## config.mk

```make
export PLATFORM = ihp-sg13g2
export DESIGN_NAME = tdc_hw_window_stats
export DESIGN_NICKNAME = d
export VERILOG_FILES = /design/src/rtl/tdc_hw_window_stats.sv
export SDC_FILE = /design/constraint.sdc
export NUM_CORES = 1
export LEC_CHECK = 0
export CELL_PAD_IN_SITES_DETAIL_PLACEMENT = 0
export CELL_PAD_IN_SITES_GLOBAL_PLACEMENT = 1
export CORE_MARGIN = 20
export CORE_UTILIZATION = 43
export DETAILED_ROUTE_END_ITERATION = 16
export DONT_BUFFER_PORTS = 1
export PLACE_DENSITY_LB_ADDON = 0.1
export SYNTH_ARGS = -nofsm -noshare
export SYNTH_HDL_FRONTEND = slang
export SYNTH_SLANG_ARGS = --single-unit
```

## constraint.sdc

```tcl
create_clock -name clk -period 4 [get_ports clk]
set_input_delay 0.2 -clock clk [delete_from_list [all_inputs] [get_ports clk]]
set_output_delay 0.2 -clock clk [all_outputs]
set_load 0.01 [all_outputs]
```

## src/rtl/tdc_hw_window_stats.sv

```systemverilog
// Window statistics (min/max/sum/mean) over 2^LOG2_N TDC Hamming-weight samples.
// Optional macro TDC_STATS_SYNC_EN: synchronise hw_valid and take one sample per rising edge.
module tdc_hw_window_stats #(
  parameter int HW_W   = 7,
  parameter int LOG2_N = 4
) (
  input  logic                     clk,
  input  logic                     rst,
  input  logic                     start,
  input  logic                     abort,
  input  logic [HW_W-1:0]          hw_in,
  input  logic                     hw_valid,
  input  logic                     res_ready,
  output logic                     busy,
  output logic                     res_valid,
  output logic [HW_W-1:0]          res_min,
  output logic [HW_W-1:0]          res_max,
  output logic [HW_W+LOG2_N-1:0]   res_sum,
  output logic [HW_W-1:0]          res_mean,
  output logic                     overrun
);

  localparam int SW = HW_W + LOG2_N;

  localparam logic [1:0] S_IDLE  = 2'd0;
  localparam logic [1:0] S_ACCUM = 2'd1;
  localparam logic [1:0] S_HOLD  = 2'd2;

  localparam logic [LOG2_N:0] N_CNT = {1'b1, {LOG2_N{1'b0}}};
  localparam logic [LOG2_N:0] ONE   = {{LOG2_N{1'b0}}, 1'b1};

  logic [1:0]       r_state;
  logic [SW-1:0]    r_acc;
  logic [HW_W-1:0]  r_min;
  logic [HW_W-1:0]  r_max;
  logic [LOG2_N:0]  r_cnt;
  logic [HW_W-1:0]  r_res_min;
  logic [HW_W-1:0]  r_res_max;
  logic [SW-1:0]    r_res_sum;
  logic [HW_W-1:0]  r_res_mean;
  logic             r_overrun;

  logic             w_smp_v;
  logic [HW_W-1:0]  w_smp_hw;
  logic [SW-1:0]    w_sum;
  logic [HW_W-1:0]  w_min;
  logic [HW_W-1:0]  w_max;
  logic [LOG2_N:0]  w_cnt;
  logic             w_last;

`ifdef TDC_STATS_SYNC_EN
  logic             r_vs1;
  logic             r_vs2;
  logic             r_vs3;
  logic             r_edge;
  logic [HW_W-1:0]  r_hw1;
  logic [HW_W-1:0]  r_hw2;
  logic [HW_W-1:0]  r_hw3;

  // Two-flop synchroniser, rising-edge detect, and a matching data pipeline.
  always_ff @(posedge clk) begin
    if (rst) begin
      r_vs1  <= 1'b0;
      r_vs2  <= 1'b0;
      r_vs3  <= 1'b0;
      r_edge <= 1'b0;
      r_hw1  <= '0;
      r_hw2  <= '0;
      r_hw3  <= '0;
    end else begin
      r_vs1  <= hw_valid;
      r_vs2  <= r_vs1;
      r_vs3  <= r_vs2;
      r_edge <= r_vs2 & ~r_vs3;
      r_hw1  <= hw_in;
      r_hw2  <= r_hw1;
      r_hw3  <= r_hw2;
    end
  end

  assign w_smp_v  = r_edge;
  assign w_smp_hw = r_hw3;
`else
  assign w_smp_v  = hw_valid;
  assign w_smp_hw = hw_in;
`endif

  assign w_sum  = r_acc + SW'(w_smp_hw);
  assign w_min  = (w_smp_hw < r_min) ? w_smp_hw : r_min;
  assign w_max  = (w_smp_hw > r_max) ? w_smp_hw : r_max;
  assign w_cnt  = r_cnt + ONE;
  assign w_last = (w_cnt == N_CNT);

  // Window FSM: accumulate, latch the result, hold until handshake.
  always_ff @(posedge clk) begin
    if (rst) begin
      r_state    <= S_IDLE;
      r_acc      <= '0;
      r_min      <= '1;
      r_max      <= '0;
      r_cnt      <= '0;
      r_res_min  <= '0;
      r_res_max  <= '0;
      r_res_sum  <= '0;
      r_res_mean <= '0;
      r_overrun  <= 1'b0;
    end else begin
      case (r_state)
        S_IDLE: begin
          if (start) begin
            r_state   <= S_ACCUM;
            r_acc     <= '0;
            r_min     <= '1;
            r_max     <= '0;
            r_cnt     <= '0;
            r_overrun <= 1'b0;
          end
        end
        S_ACCUM: begin
          if (abort) begin
            r_state <= S_IDLE;
          end else if (w_smp_v) begin
            r_acc <= w_sum;
            r_min <= w_min;
            r_max <= w_max;
            r_cnt <= w_cnt;
            if (w_last) begin
              r_state    <= S_HOLD;
              r_res_min  <= w_min;
              r_res_max  <= w_max;
              r_res_sum  <= w_sum;
              r_res_mean <= w_sum[SW-1:LOG2_N];
            end
          end
        end
        S_HOLD: begin
          if (w_smp_v) begin
            r_overrun <= 1'b1;
          end
          if (res_ready) begin
            if (start) begin
              r_state   <= S_ACCUM;
              r_acc     <= '0;
              r_min     <= '1;
              r_max     <= '0;
              r_cnt     <= '0;
              r_overrun <= 1'b0;
            end else begin
              r_state <= S_IDLE;
            end
          end
        end
        default: r_state <= S_IDLE;
      endcase
    end
  end

  assign busy      = (r_state == S_ACCUM);
  assign res_valid = (r_state == S_HOLD);
  assign res_min   = r_res_min;
  assign res_max   = r_res_max;
  assign res_sum   = r_res_sum;
  assign res_mean  = r_res_mean;
  assign overrun   = r_overrun;

endmodule

```

=== Yosys cells after proc, flatten, opt, wreduce, memory -nomap -nowiden ===
Cells that the tools add are included.

* Bits in registers: 65
* Bits of input ports: 13
* Output and inout port bits: 35
* Word-level logic and storage cells: 65

* Bitwise operators: 1
* $add $sub $neg: 2
* Order comparisons: 2
* Reductions and logical operators: 7
* Muxes and demuxes: 34
* Eq/ne operators: 9

{| class="wikitable"
|+ Operator list
! operator !! count
|-
| two-way mux 7 bit || 10
|-
| two-way mux 11 bit || 4
|-
| case mux 7 bit (3 select lines) || 2
|-
| case mux 11 bit (3 select lines) || 1
|-
| two-way mux 5 bit || 4
|-
| case mux 5 bit (3 select lines) || 1
|-
| AND reduction 4 bit || 3
|-
| adder 11 x 7 -> 11 bit || 1
|-
| two-way mux 2 bit || 5
|-
| != test 2 bit, second input constant || 4
|-
| greater-than comparator 7 bit || 1
|-
| < comparator 7 bit || 1
|-
| case mux 2 bit (3 select lines) || 1
|-
| adder 5 x 1 -> 5 bit, second input constant || 1
|-
| equality test 5 bit, second input constant || 1
|-
| two-way mux 1 bit || 5
|-
| != test 3 x 2 -> 1 bit, second input constant || 1
|-
| != test 3 bit, second input constant || 1
|-
| nonzero test 3 bit || 1
|-
| equality test 2 x 1 -> 1 bit, second input constant || 1
|-
| equality test 2 bit, second input constant || 1
|-
| logical NOT 2 bit || 1
|-
| case mux 1 bit (2 select lines) || 1
|-
| AND reduction 2 bit || 1
|-
| other kinds (2) || 2
|}

=== Depth between registers and ports, before layout ===
Gate-level depths: netlist of run 1.

* Word-level depth: 6
* Gate-level depth with buffers: 10
* Depth with buffers taken out: 7

=== Worst setup path after synthesis of run 1 ===
OpenSTA, ideal clock, no wires.

* Kind: input port to flip-flop
* Start point: input hw_in[0]
* End point: register r_res_sum[7] (netlist: res_sum[7])
* Path buffers: 1
* Setup slack: 2651 ps
* Setup time: 128 ps
* Arrival: 1221 ps
* Cell stages on the path: 8
* Path through: buf_4 -> a22oi_1 -> a221oi_1 -> or4_1 -> a22oi_1 -> or2_1 -> xnor2_1 -> a21oi_1

* Cells in the longest elaborated chain, start to end: 1

{| class="wikitable"
|+ RTL lines
! what !! line !! RTL
|-
| start, declared || 11 || <nowiki>input logic [HW_W-1:0] hw_in,</nowiki>
|-
| adder 11 x 7 -> 11 bit || 88 || <nowiki>assign w_sum = r_acc + SW'(w_smp_hw);</nowiki>
|-
| end signal, assigned || 131 || <nowiki>r_res_sum <= w_sum;</nowiki>
|-
| end, declared || 39 || <nowiki>logic [SW-1:0] r_res_sum;</nowiki>
|}

No other way between the ends.
A chain may end at the register's enable or synchronous reset.

=== Final worst setup path of run 1 ===
* Start point: register r_state[0]
* End point: register r_res_min[1] (netlist: res_min[1])

* Cells in the longest elaborated chain, start to end: 2

{| class="wikitable"
|+ RTL lines
! what !! line !! RTL
|-
| start, declared || 32 || <nowiki>logic [1:0] r_state;</nowiki>
|-
| start signal, assigned || 97 || <nowiki>r_state <= S_IDLE;</nowiki>
|-
| start signal, assigned || 111 || <nowiki>r_state <= S_ACCUM;</nowiki>
|-
| start signal, assigned || 121 || <nowiki>r_state <= S_IDLE;</nowiki>
|-
| equality test 2 x 1 -> 1 bit || 108 || <nowiki>case (r_state)</nowiki>
|-
| AND reduction 4 bit (no source line) || - ||
|-
| end signal, assigned || 129 || <nowiki>r_res_min <= w_min;</nowiki>
|-
| end, declared || 37 || <nowiki>logic [HW_W-1:0] r_res_min;</nowiki>
|}

No other way between the ends.

==> run_results.csv, run 1 <==
group,metric,value,unit
outcome,outcome,"finished, violations left",
outcome,violations,"fanout limit",
sta,drv_fanout,1,
clock_tree,cts_setup_buffers,0,
clock_tree,cts_tree,"done",
cells_and_area,diodes,0,
worst_setup_path,path_cells,"nand2b_1 -> nor2_1 -> and2_1 -> and2_1 -> buf_1 -> buf_1 -> buf_1 -> buf_1 -> o21ai_1 -> a21oi_1",
placed_design,hpwl,8.96,mm
global_routing,antenna_found_initial,0,
routing,drt-metal2-wl,6.34,mm
routing,drtIter0Drc,104,
clock_tree,clk_pin_slew_worst_paths,30,ps
worst_setup_path,cp.required,4200,ps
clock_tree,root_buffer,"buf_4",
sta,finalSetupViolCount,0,
cells_and_area,areaGrowthSynthToFinish,14.2,%
global_routing,grt_pass1_vias,2915,
worst_setup_path,worstReg2RegEnd,"res_min[1]$_SDFFE_PP0P_",
worst_setup_path,cp_num_buf_inv,4,
worst_setup_path,cp_max_fo,8,
global_routing,grt_overflow,0,
worst_setup_path,start_kind,"register",
synth,synth-seq-cells,58,
routing,drt_pre_antenna_iters,4,
routing,vias,2888,
synth,synth_ff_type,"dfrbpq_1",
global_routing,grt_max_degree,26,
routing,wl_metal3,5.46,mm
sta,finalCriticalPeriod,1970,ps
placed_design,place_congestion,0.502,
power,power_density,193,nW/um^2
routing,wl_per_cell,24.6,um
cells_and_area,nNetsFinal,496,
routing,drt-total-wl,12.0,mm
worst_setup_path,max_stage_delay,210,ps
clock_tree,clock-sinks,58,
sta,worstMarginPinSlew,405,ps
worst_setup_path,slowest_stage,"dfrbpq_1",
routing,vias_per_cell,5.93,
cells_and_area,fillCellCount,786,
run,maxCapViolCount,0,
worst_setup_path,crit_top_cell,"buf_1",
sta,setup_slack,2030,ps
floorplanning,placementRows,30,
clock_tree,htreeDepth,4,
worst_setup_path,cp.arrival,2170,ps
clock_tree,clkLatencyLatePin,330,ps
global_routing,track_usage,0.0647,
sta,rsz0062_at_grt,"no",
synth,synth_cell_types,30,
synth,synthesis.area,6120,sq um
synth,yosysWarnings,1,
sta,slew_violations,0,
sta,final.setup_skew,6.56,ps
placed_design,port_buffers,0,
floorplanning,ios,48,
floorplanning,taps,0,
worst_setup_path,setup.worst_path.class,"reg2reg",
cells_and_area,drive_above_1_share,0.0411,
sta,finalCritPeriodShare,0.492,
floorplanning,dieArea,25400,sq um
worst_setup_path,crit_path_end,"res_min[1]$_SDFFE_PP0P_",
worst_setup_path,r2r_start,"r_state[0]$_SDFFE_PP0P_",
worst_setup_path,crit_family,"buffers and inverters",
worst_setup_path,crit_cells,10,
sta,fmax,508,MHz
floorplanning,initial_core_util,0.453,
routing,dr_wl_metal4,156,um
floorplanning,die_y,159,um
worst_hold_path,hold_class,"in2reg",
synth,synth_seq_area_share,0.464,
floorplanning,die_w,159,um
worst_setup_path,rrSetupSlack,2030,ps
floorplanning,core-area,13500,sq um
sta,hold_ws,36.0,ps
sta,setup_tns,0,ps
clock_tree,cts_buffers,17,
global_routing,grt_pass1_wl,18.5,mm
synth,syn_inst,409,
routing,drcViolationCount,0,
routing,antenna_left,0,
power,peakVddDrop,2.89,mV
cells_and_area,layout.cells.non_filler,487,
worst_setup_path,worst_setup_path_end_kind,"register",
worst_setup_path,r2r_cells,10,
placed_design,place_inst,451,
power,cellLeakagePower,435,nW
sta,max_slew_margin,0.839,
placed_design,post-place-ws,2040,ps
synth,syn_area_per_cell,15.0,sq um
clock_tree,clock_path_buffers,2,
worst_setup_path,worstSetupStartpoint,"r_state[0]$_SDFFE_PP0P_",
sta,hold_viol,0,
## stage by stage
step	power [mW]	cell area (sq um)	utilization
6_report	1.35	6990	0.518
5_1_grt	1.40	6990	0.518
4_1_cts	1.36	6950	0.515
3_5_place_dp	0.871	6390	0.473
3_3_place_gp	0.871	6390	0.473
2_1_floorplan	0.862	6530	-
## cells in the mapped netlist (2+ instances only)
cell | number | area share
a21o_1 | 10 | 0.021
a21oi_1 | 31 | 0.046
a221oi_1 | 9 | 0.021
a22oi_1 | 18 | 0.032
and2_1 | 6 | 0.0089
and3_1 | 3 | 0.0062
buf_1 | 23 | 0.027
buf_2 | 6 | 0.0089
dfrbpq_1 | 58 | 0.46
inv_1 | 26 | 0.023
mux2_1 | 10 | 0.030
nand2_1 | 41 | 0.049
nand2b_1 | 8 | 0.012
nand3_1 | 13 | 0.019
nand3b_1 | 7 | 0.015
nor2_1 | 45 | 0.053
nor2b_1 | 10 | 0.015
nor3_1 | 15 | 0.022
nor4_1 | 3 | 0.0053
nor4_2 | 2 | 0.0071
o21ai_1 | 43 | 0.064
or2_1 | 2 | 0.0030
xnor2_1 | 12 | 0.028
xor2_1 | 2 | 0.0047
## logic make-up (layout without fill, tap and decap cells)
logic type      after synthesis  in the layout  synth area share
simple gates                158            158             0.222
buf+inv                      57             78            0.0655
compound gates              111            111             0.184
flops                        58             58             0.464
mux                          10             10            0.0297
other cells                   1             58           0.00119
xor+xnor                     14             14            0.0332
## cells in the final DEF (no fill, tap or decap), types with 3 or more instances in the layout
cell	Yosys	routed
dfrbpq_1	58	58
tiehi	1	58
nor2_1	45	45
o21ai_1	43	43
nand2_1	41	41
inv_1	26	32
a21oi_1	31	31
buf_1	23	20
a22oi_1	18	18
buf_8	1	16
nor3_1	15	15
nand3_1	13	13
xnor2_1	12	12
nor2b_1	10	10
a21o_1	10	10
mux2_1	10	10
a221oi_1	9	9
dlygate4sd3_1	0	9
nand2b_1	8	8
nand3b_1	7	7
and2_1	6	6
and3_1	3	3
nor4_1	3	3
## registers in the layout (all words and copies together), names as in the netlist, 2 cells and up
name	flops
res_max	7
r_min	7
r_cnt	5
r_state	2
res_sum	10
res_min	7
r_max	7
r_acc	11
## power by group
part	internal, mW	switching (mW)	total, mW
Combinational	0.0271	0.0517	0.0789
Clock	0.305	0.170	0.475
Sequential	0.788	0.00578	0.794
Total	1.12	0.228	1.35
## worst register-to-register path: cells and delay by family (launching register included)
family | cells | stage delay (ps)
buffers and inverters | 4 | 760
AOI/OAI and AO/OA | 2 | 160
and+or+nand+nor | 4 | 720
DFF | 1 | 210
## routing by layer
layer   vias to the layer above  part of all wire  GRT usage
Metal1                     1548                 -          -
Metal2                     1305              0.53      0.154
Metal3                       35              0.46      0.108
Metal4                        0             0.013    0.00142
Metal5                        -                 0          0
## repair_timing
action / in CTS / in global routing
hold buffers: 8 / 1
hold endpoints to repair: 30 / 1
resized for setup: 0 / 0
## final cells by class
class | count | area, sq um | area share
flip-flops and latches | 58 | 2840 | 0.406
clock buffers | 17 | 392 | 0.0561
repair buffers | 29 | 292 | 0.0418
multi-input cells | 293 | 2870 | 0.411
tie cells | 58 | 421 | 0.0602
inverters | 26 | 142 | 0.0202
clock inverters | 6 | 32.7 | 0.00467
## how the worst min path moves through the flow
| stage | cells past startpoint | slack, ps | end | startpoint |
|---|---|---|---|---|
| floorplan | 2 | 270 | r_min[0]$_SDFFE_PP1P_ | r_min[0]$_SDFFE_PP1P_ |
| global placement | 1 | 270 | overrun$_SDFFE_PP0P_ | rst |
| detailed placement | 1 | 270 | overrun$_SDFFE_PP0P_ | rst |
| CTS | 2 | 20 | r_min[6]$_SDFFE_PP1P_ | hw_in[6] |
| global route | 3 | 10 | r_state[1]$_SDFFE_PP0P_ | res_ready |
| finish | 2 | 40 | r_state[0]$_SDFFE_PP0P_ | res_ready |
Power figures use the tool's default switching activity.
==> run 2, diff against run 1 <==
==> constraint.sdc (replaced) <==
create_clock -name clk -period 2 [get_ports clk]
set_input_delay 0.1 -clock clk [delete_from_list [all_inputs] [get_ports clk]]
set_output_delay 0.1 -clock clk [all_outputs]
set_load 0.01 [all_outputs]
==> run 2 against run 1 <==
The flow still finishes with violations (fanout limit); clock skew is 2.3 ps lower; global-route usage is 0.34 points higher; routed wire length is 3.7% higher; combinational power is 110% higher; die area stayed put; utilization is 0.65 points higher; sequential power is 100% higher; final area is 1.2% higher; critical path type is now in2reg; critical endpoint is now r_min[0]$_SDFFE_PP1P_; highest routed layer unchanged.
==> run_results.csv, run 2 (synthesis results as in run 1) <==
group,metric,value,unit
power,cellLeakagePower,426,nW
cells_and_area,areaGrowthSynthToFinish,15.7,%
global_routing,grt_overflow,0,
routing,vias,3022,
cells_and_area,top_register,"r_acc",
sta,slew_violations,0,
worst_setup_path,cp.required,2200,ps
routing,drt_pre_antenna_iters,4,
power,peakVddDrop,5.22,mV
worst_setup_path,worst_setup_path_end_kind,"register",
worst_setup_path,cp_max_fo,10,
worst_hold_path,hold_class,"in2reg",
floorplanning,ios,48,
outcome,violations,"fanout limit",
routing,drcViolationCount,0,
sta,setup_tns,0,ps
sta,finalCriticalPeriod,1560,ps
clock_tree,clock_path_buffers,2,
run,maxCapViolCount,0,
floorplanning,core-area,13500,sq um
sta,finalSetupViolCount,0,
routing,drtIter0Drc,140,
clock_tree,cts_setup_buffers,0,
sta,fmax,642,MHz
cells_and_area,largest_reg_flops,11,
floorplanning,taps,0,
sta,finalCritPeriodShare,0.779,
cells_and_area,final_core_util,0.524,
cells_and_area,postLayoutCellArea,7080,sq um
clock_tree,clock-sinks,58,
sta,max_slew_margin,0.836,
clock_tree,htreeDepth,4,
placed_design,port_buffers,0,
global_routing,grt_max_degree,29,
clock_tree,ctsHoldBuffers,11,
routing,antenna_left,0,
sta,worstMarginPinSlew,410,ps
clock_tree,clkLatencyLatePin,330,ps
outcome,outcome,"finished, violations left",
cells_and_area,final_cell_mix,"dfrbpq_1, tiehi, nor2_1",
clock_tree,post_cts_resized,0,
routing,drt-total-wl,12.4,mm
placed_design,dpl-instance-area,6430,sq um
worst_setup_path,setup.worst_path.class,"in2reg",
power,finalPower,2.72,mW
placed_design,place_congestion,0.503,
clock_tree,cts_buffers,17,
worst_setup_path,cp.arrival,1750,ps
cells_and_area,drive_above_1_share,0.0424,
floorplanning,initial_core_util,0.453,
placed_design,hpwl,9.07,mm
clock_tree,clk_pin_slew_worst_paths,30,ps
floorplanning,die_y,159,um
sta,hold_viol,0,
sta,hold_ws,6.35,ps
floorplanning,die_w,159,um
cells_and_area,nNetsFinal,504,
routing,wl_per_cell,25.1,um
global_routing,grt_pass1_vias,3056,
sta,drv_fanout,1,
global_routing,grt_pass1_wl,19.6,mm
global_routing,antenna_found_initial,0,
power,power_density,384,nW/um^2
global_routing,track_usage,0.0681,
sta,final.setup_skew,4.27,ps
clock_tree,cts_tree,"done",
clock_tree,root_buffer,"buf_4",
floorplanning,dieArea,25400,sq um
cells_and_area,fillCellCount,811,
floorplanning,placementRows,30,
cells_and_area,diodes,0,
sta,rsz0062_at_grt,"no",
worst_setup_path,start_kind,"input port",
routing,vias_per_cell,6.11,
run 2: changes by cell type in the layout (fill, tap and decap cells not counted):
cell / previous run / this run
buf_2: 0 / 1
buf_1: 20 / 24
dlygate4sd3_1: 9 / 12
run 2: metal layers:
metal	vias up	wire (um)	GRT usage
Metal1	1562	-	-
Metal2	1403	6500	0.168
Metal3	57	5590	0.111
Metal4	0	319	0
Metal5	-	0	0
run 2: worst paths after layout:
path,startpoint,slack [ps],end,cells after the start
worst min register to register,r_min[0]$_SDFFE_PP1P_,300,r_min[0]$_SDFFE_PP1P_,2
worst max-delay path,hw_in[2],440,r_min[0]$_SDFFE_PP1P_,8
worst max register to register,r_min[1]$_SDFFE_PP1P_,460,r_min[0]$_SDFFE_PP1P_,7
worst min-delay path,hw_in[5],6,res_min[5]$_SDFFE_PP0P_,2
run 2: area by class of cell:
class / count / area [sq um] / share of cell area
Multi-Input combinational cell: 293 / 2870 / 0.406
Sequential cell: 58 / 2840 / 0.401
Tie cell: 58 / 421 / 0.0595
Clock buffer: 17 / 392 / 0.0554
Timing Repair Buffer: 37 / 379 / 0.0536
Inverter: 26 / 142 / 0.0200
Clock inverter: 6 / 32.7 / 0.00461
run 2: critical path: stages:
cell and delay, ps:
dlygate4sd3_1 380, inv_1 90, a221oi_1 190, a221oi_1 80
o21ai_1 130, a22oi_1 280, o21ai_1 380, a22oi_1 120
run 2: through the flow:
| step | instances | setup WS [ps] |
|---|---|---|
| 2_1_floorplan | 466 | 704 |
| 3_3_place_gp | 456 | 472 |
| 3_5_place_dp | 456 | 461 |
| 4_1_cts | 490 | 298 |
| 6_report | 495 | 443 |
| 5_1_grt | 495 | 260 |
run 2: power breakdown:
part	switching (mW)	total (mW)	internal, mW
sequential	0.0137	1.59	1.58
combinational	0.109	0.168	0.0590
clock	0.351	0.962	0.611
==> run 3, diff against run 2 <==
==> constraint.sdc (replaced) <==
create_clock -name clk -period 1.4 [get_ports clk]
set_input_delay 0.07 -clock clk [delete_from_list [all_inputs] [get_ports clk]]
set_output_delay 0.07 -clock clk [all_outputs]
set_load 0.01 [all_outputs]
==> run 3 against run 2 <==
The flow still finishes with violations (fanout limit); largest power group unchanged; flip-flop and latch count unchanged; setup slack got worse by 400 ps; largest cell class unchanged; cell count increased by 4.4%; register-to-register slack got worse by 420 ps; die area unchanged; critical path depth unchanged; critical path type is now reg2reg; hold slack improved by 21 ps.
==> run_results.csv, run 3 (synthesis results as in run 1) <==
group,metric,value,unit
floorplanning,core-area,13500,sq um
sta,drv_fanout,1,
cells_and_area,fillCellCount,810,
placed_design,place_congestion,0.503,
global_routing,grt_pass1_vias,3051,
routing,drcViolationCount,0,
sta,setup_tns,0,ps
worst_setup_path,cp.required,1610,ps
cells_and_area,areaGrowthSynthToFinish,20.8,%
floorplanning,die_w,159,um
worst_setup_path,setup.worst_path.class,"reg2reg",
floorplanning,taps,0,
routing,drt-metal2-wl,6.76,mm
cells_and_area,final_common_cell,"tiehi",
cells_and_area,diodes,0,
cells_and_area,drive_above_1_share,0.0890,
clock_tree,clkLatencyLatePin,330,ps
cells_and_area,largest_reg_flops,11,
global_routing,grt_max_degree,26,
global_routing,track_usage,0.0684,
sta,finalCritPeriodShare,0.972,
worst_setup_path,cp_max_fo,3,
clock_tree,root_buffer,"buf_4",
clock_tree,cts_tree,"done",
cells_and_area,top_register,"r_acc",
run,maxCapViolCount,0,
power,power_density,530,nW/um^2
sta,worstMarginPinSlew,295,ps
clock_tree,clock-sinks,58,
sta,rsz0062_at_grt,"yes",
placed_design,port_buffers,0,
clock_tree,htreeDepth,4,
global_routing,antenna_found_initial,0,
power,finalPower,3.92,mW
routing,antenna_left,0,
outcome,outcome,"finished, violations left",
routing,vias,3022,
floorplanning,initial_core_util,0.453,
sta,max_slew_margin,0.882,
sta,fmax,735,MHz
routing,vias_per_cell,5.85,
clock_tree,clk_pin_slew_worst_paths,30,ps
global_routing,grt_pass1_wl,19.8,mm
floorplanning,ios,48,
floorplanning,dieArea,25400,sq um
routing,drt-total-wl,12.7,mm
sta,final.setup_skew,3.97,ps
cells_and_area,multi_input_area,2900,sq um
floorplanning,placementRows,30,
routing,drt_pre_antenna_iters,4,
sta,hold_viol,0,
worst_setup_path,worst_setup_path_end_kind,"register",
sta,finalSetupViolCount,0,
power,cellLeakagePower,409,nW
clock_tree,cts_buffers,17,
routing,dr_wl_metal4,328,um
sta,hold_ws,27.7,ps
power,peakVddDrop,6.09,mV
placed_design,hpwl,9.12,mm
worst_setup_path,start_kind,"register",
sta,setup_slack,38.9,ps
outcome,violations,"fanout limit",
cells_and_area,seqCellArea,2850,sq um
cells_and_area,nNetsFinal,526,
routing,drtIter0Drc,173,
worst_setup_path,cp.arrival,1570,ps
sta,slew_violations,0,
clock_tree,clock_path_buffers,2,
placed_design,post-place-ws,-20.6,ps
routing,wl_metal3,5.58,mm
global_routing,grt_overflow,0,
routing,wl_per_cell,24.5,um
worst_hold_path,hold_class,"in2reg",
floorplanning,die_y,159,um
cells_and_area,final_cell_mix,"tiehi, dfrbpq_1, o21ai_1",
sta,finalCriticalPeriod,1360,ps
run 3: through the flow:
stage                     std cells   util  instance area, sq um
final                           517  0.547                  7390
after global routing            517  0.547                  7390
after CTS                       510  0.539                  7280
after detailed placement        472  0.490                  6620
after global placement          472  0.490                  6620
after floorplan                 466      -                  6530
run 3: final cells by class:
cell class | count | share of cell area
tie | 58 | 0.0570
timing repair buffer | 59 | 0.0886
clock inverter | 6 | 0.00442
multi-input combinational | 293 | 0.392
sequential | 58 | 0.385
clock buffer | 17 | 0.0530
inverter | 26 | 0.0194
run 3: where the power goes:
part	internal (mW)	total, mW	switching, mW
Combinational	0.103	0.267	0.164
Sequential	2.25	2.27	0.0181
Clock	0.873	1.38	0.505
Total	3.23	3.92	0.687
run 3: critical path, stage by stage, from the launching register on:
cell and delay (ps):
dfrbpq_2 190, a22oi_1 110, a221oi_1 140, or4_1 180
a22oi_1 100, buf_2 110, nor4_2 190, xnor2_1 130
a21oi_1 80
run 3: repair_timing:
item | in CTS | in global routing
hold buffers | 14 | 0
endpoints found under the setup margin | 2 | 29
pin swaps | 2 | 13
gates resized for setup | 0 | 17
endpoints found under the hold margin | 43 | 0
setup buffers | 1 | 4
run 3: layer usage:
metal | GRT usage | share of wire
Metal2 | 0.172 | 0.53
Metal3 | 0.109 | 0.44
Metal4 | 0 | 0.026
Metal5 | 0 | 0
run 3: worst paths after layout:
path,from,end,slack [ps],depth (start not counted)
worst max register to register,r_acc[1]$_SDFFE_PP0P_,res_sum[9]$_SDFFE_PP0P_,40,8
worst min register to register,r_max[0]$_SDFFE_PP0P_,r_max[0]$_SDFFE_PP0P_,310,2
worst min-delay path,rst,r_max[3]$_SDFFE_PP0P_,30,4
worst max-delay path,r_acc[1]$_SDFFE_PP0P_,res_sum[9]$_SDFFE_PP0P_,40,8
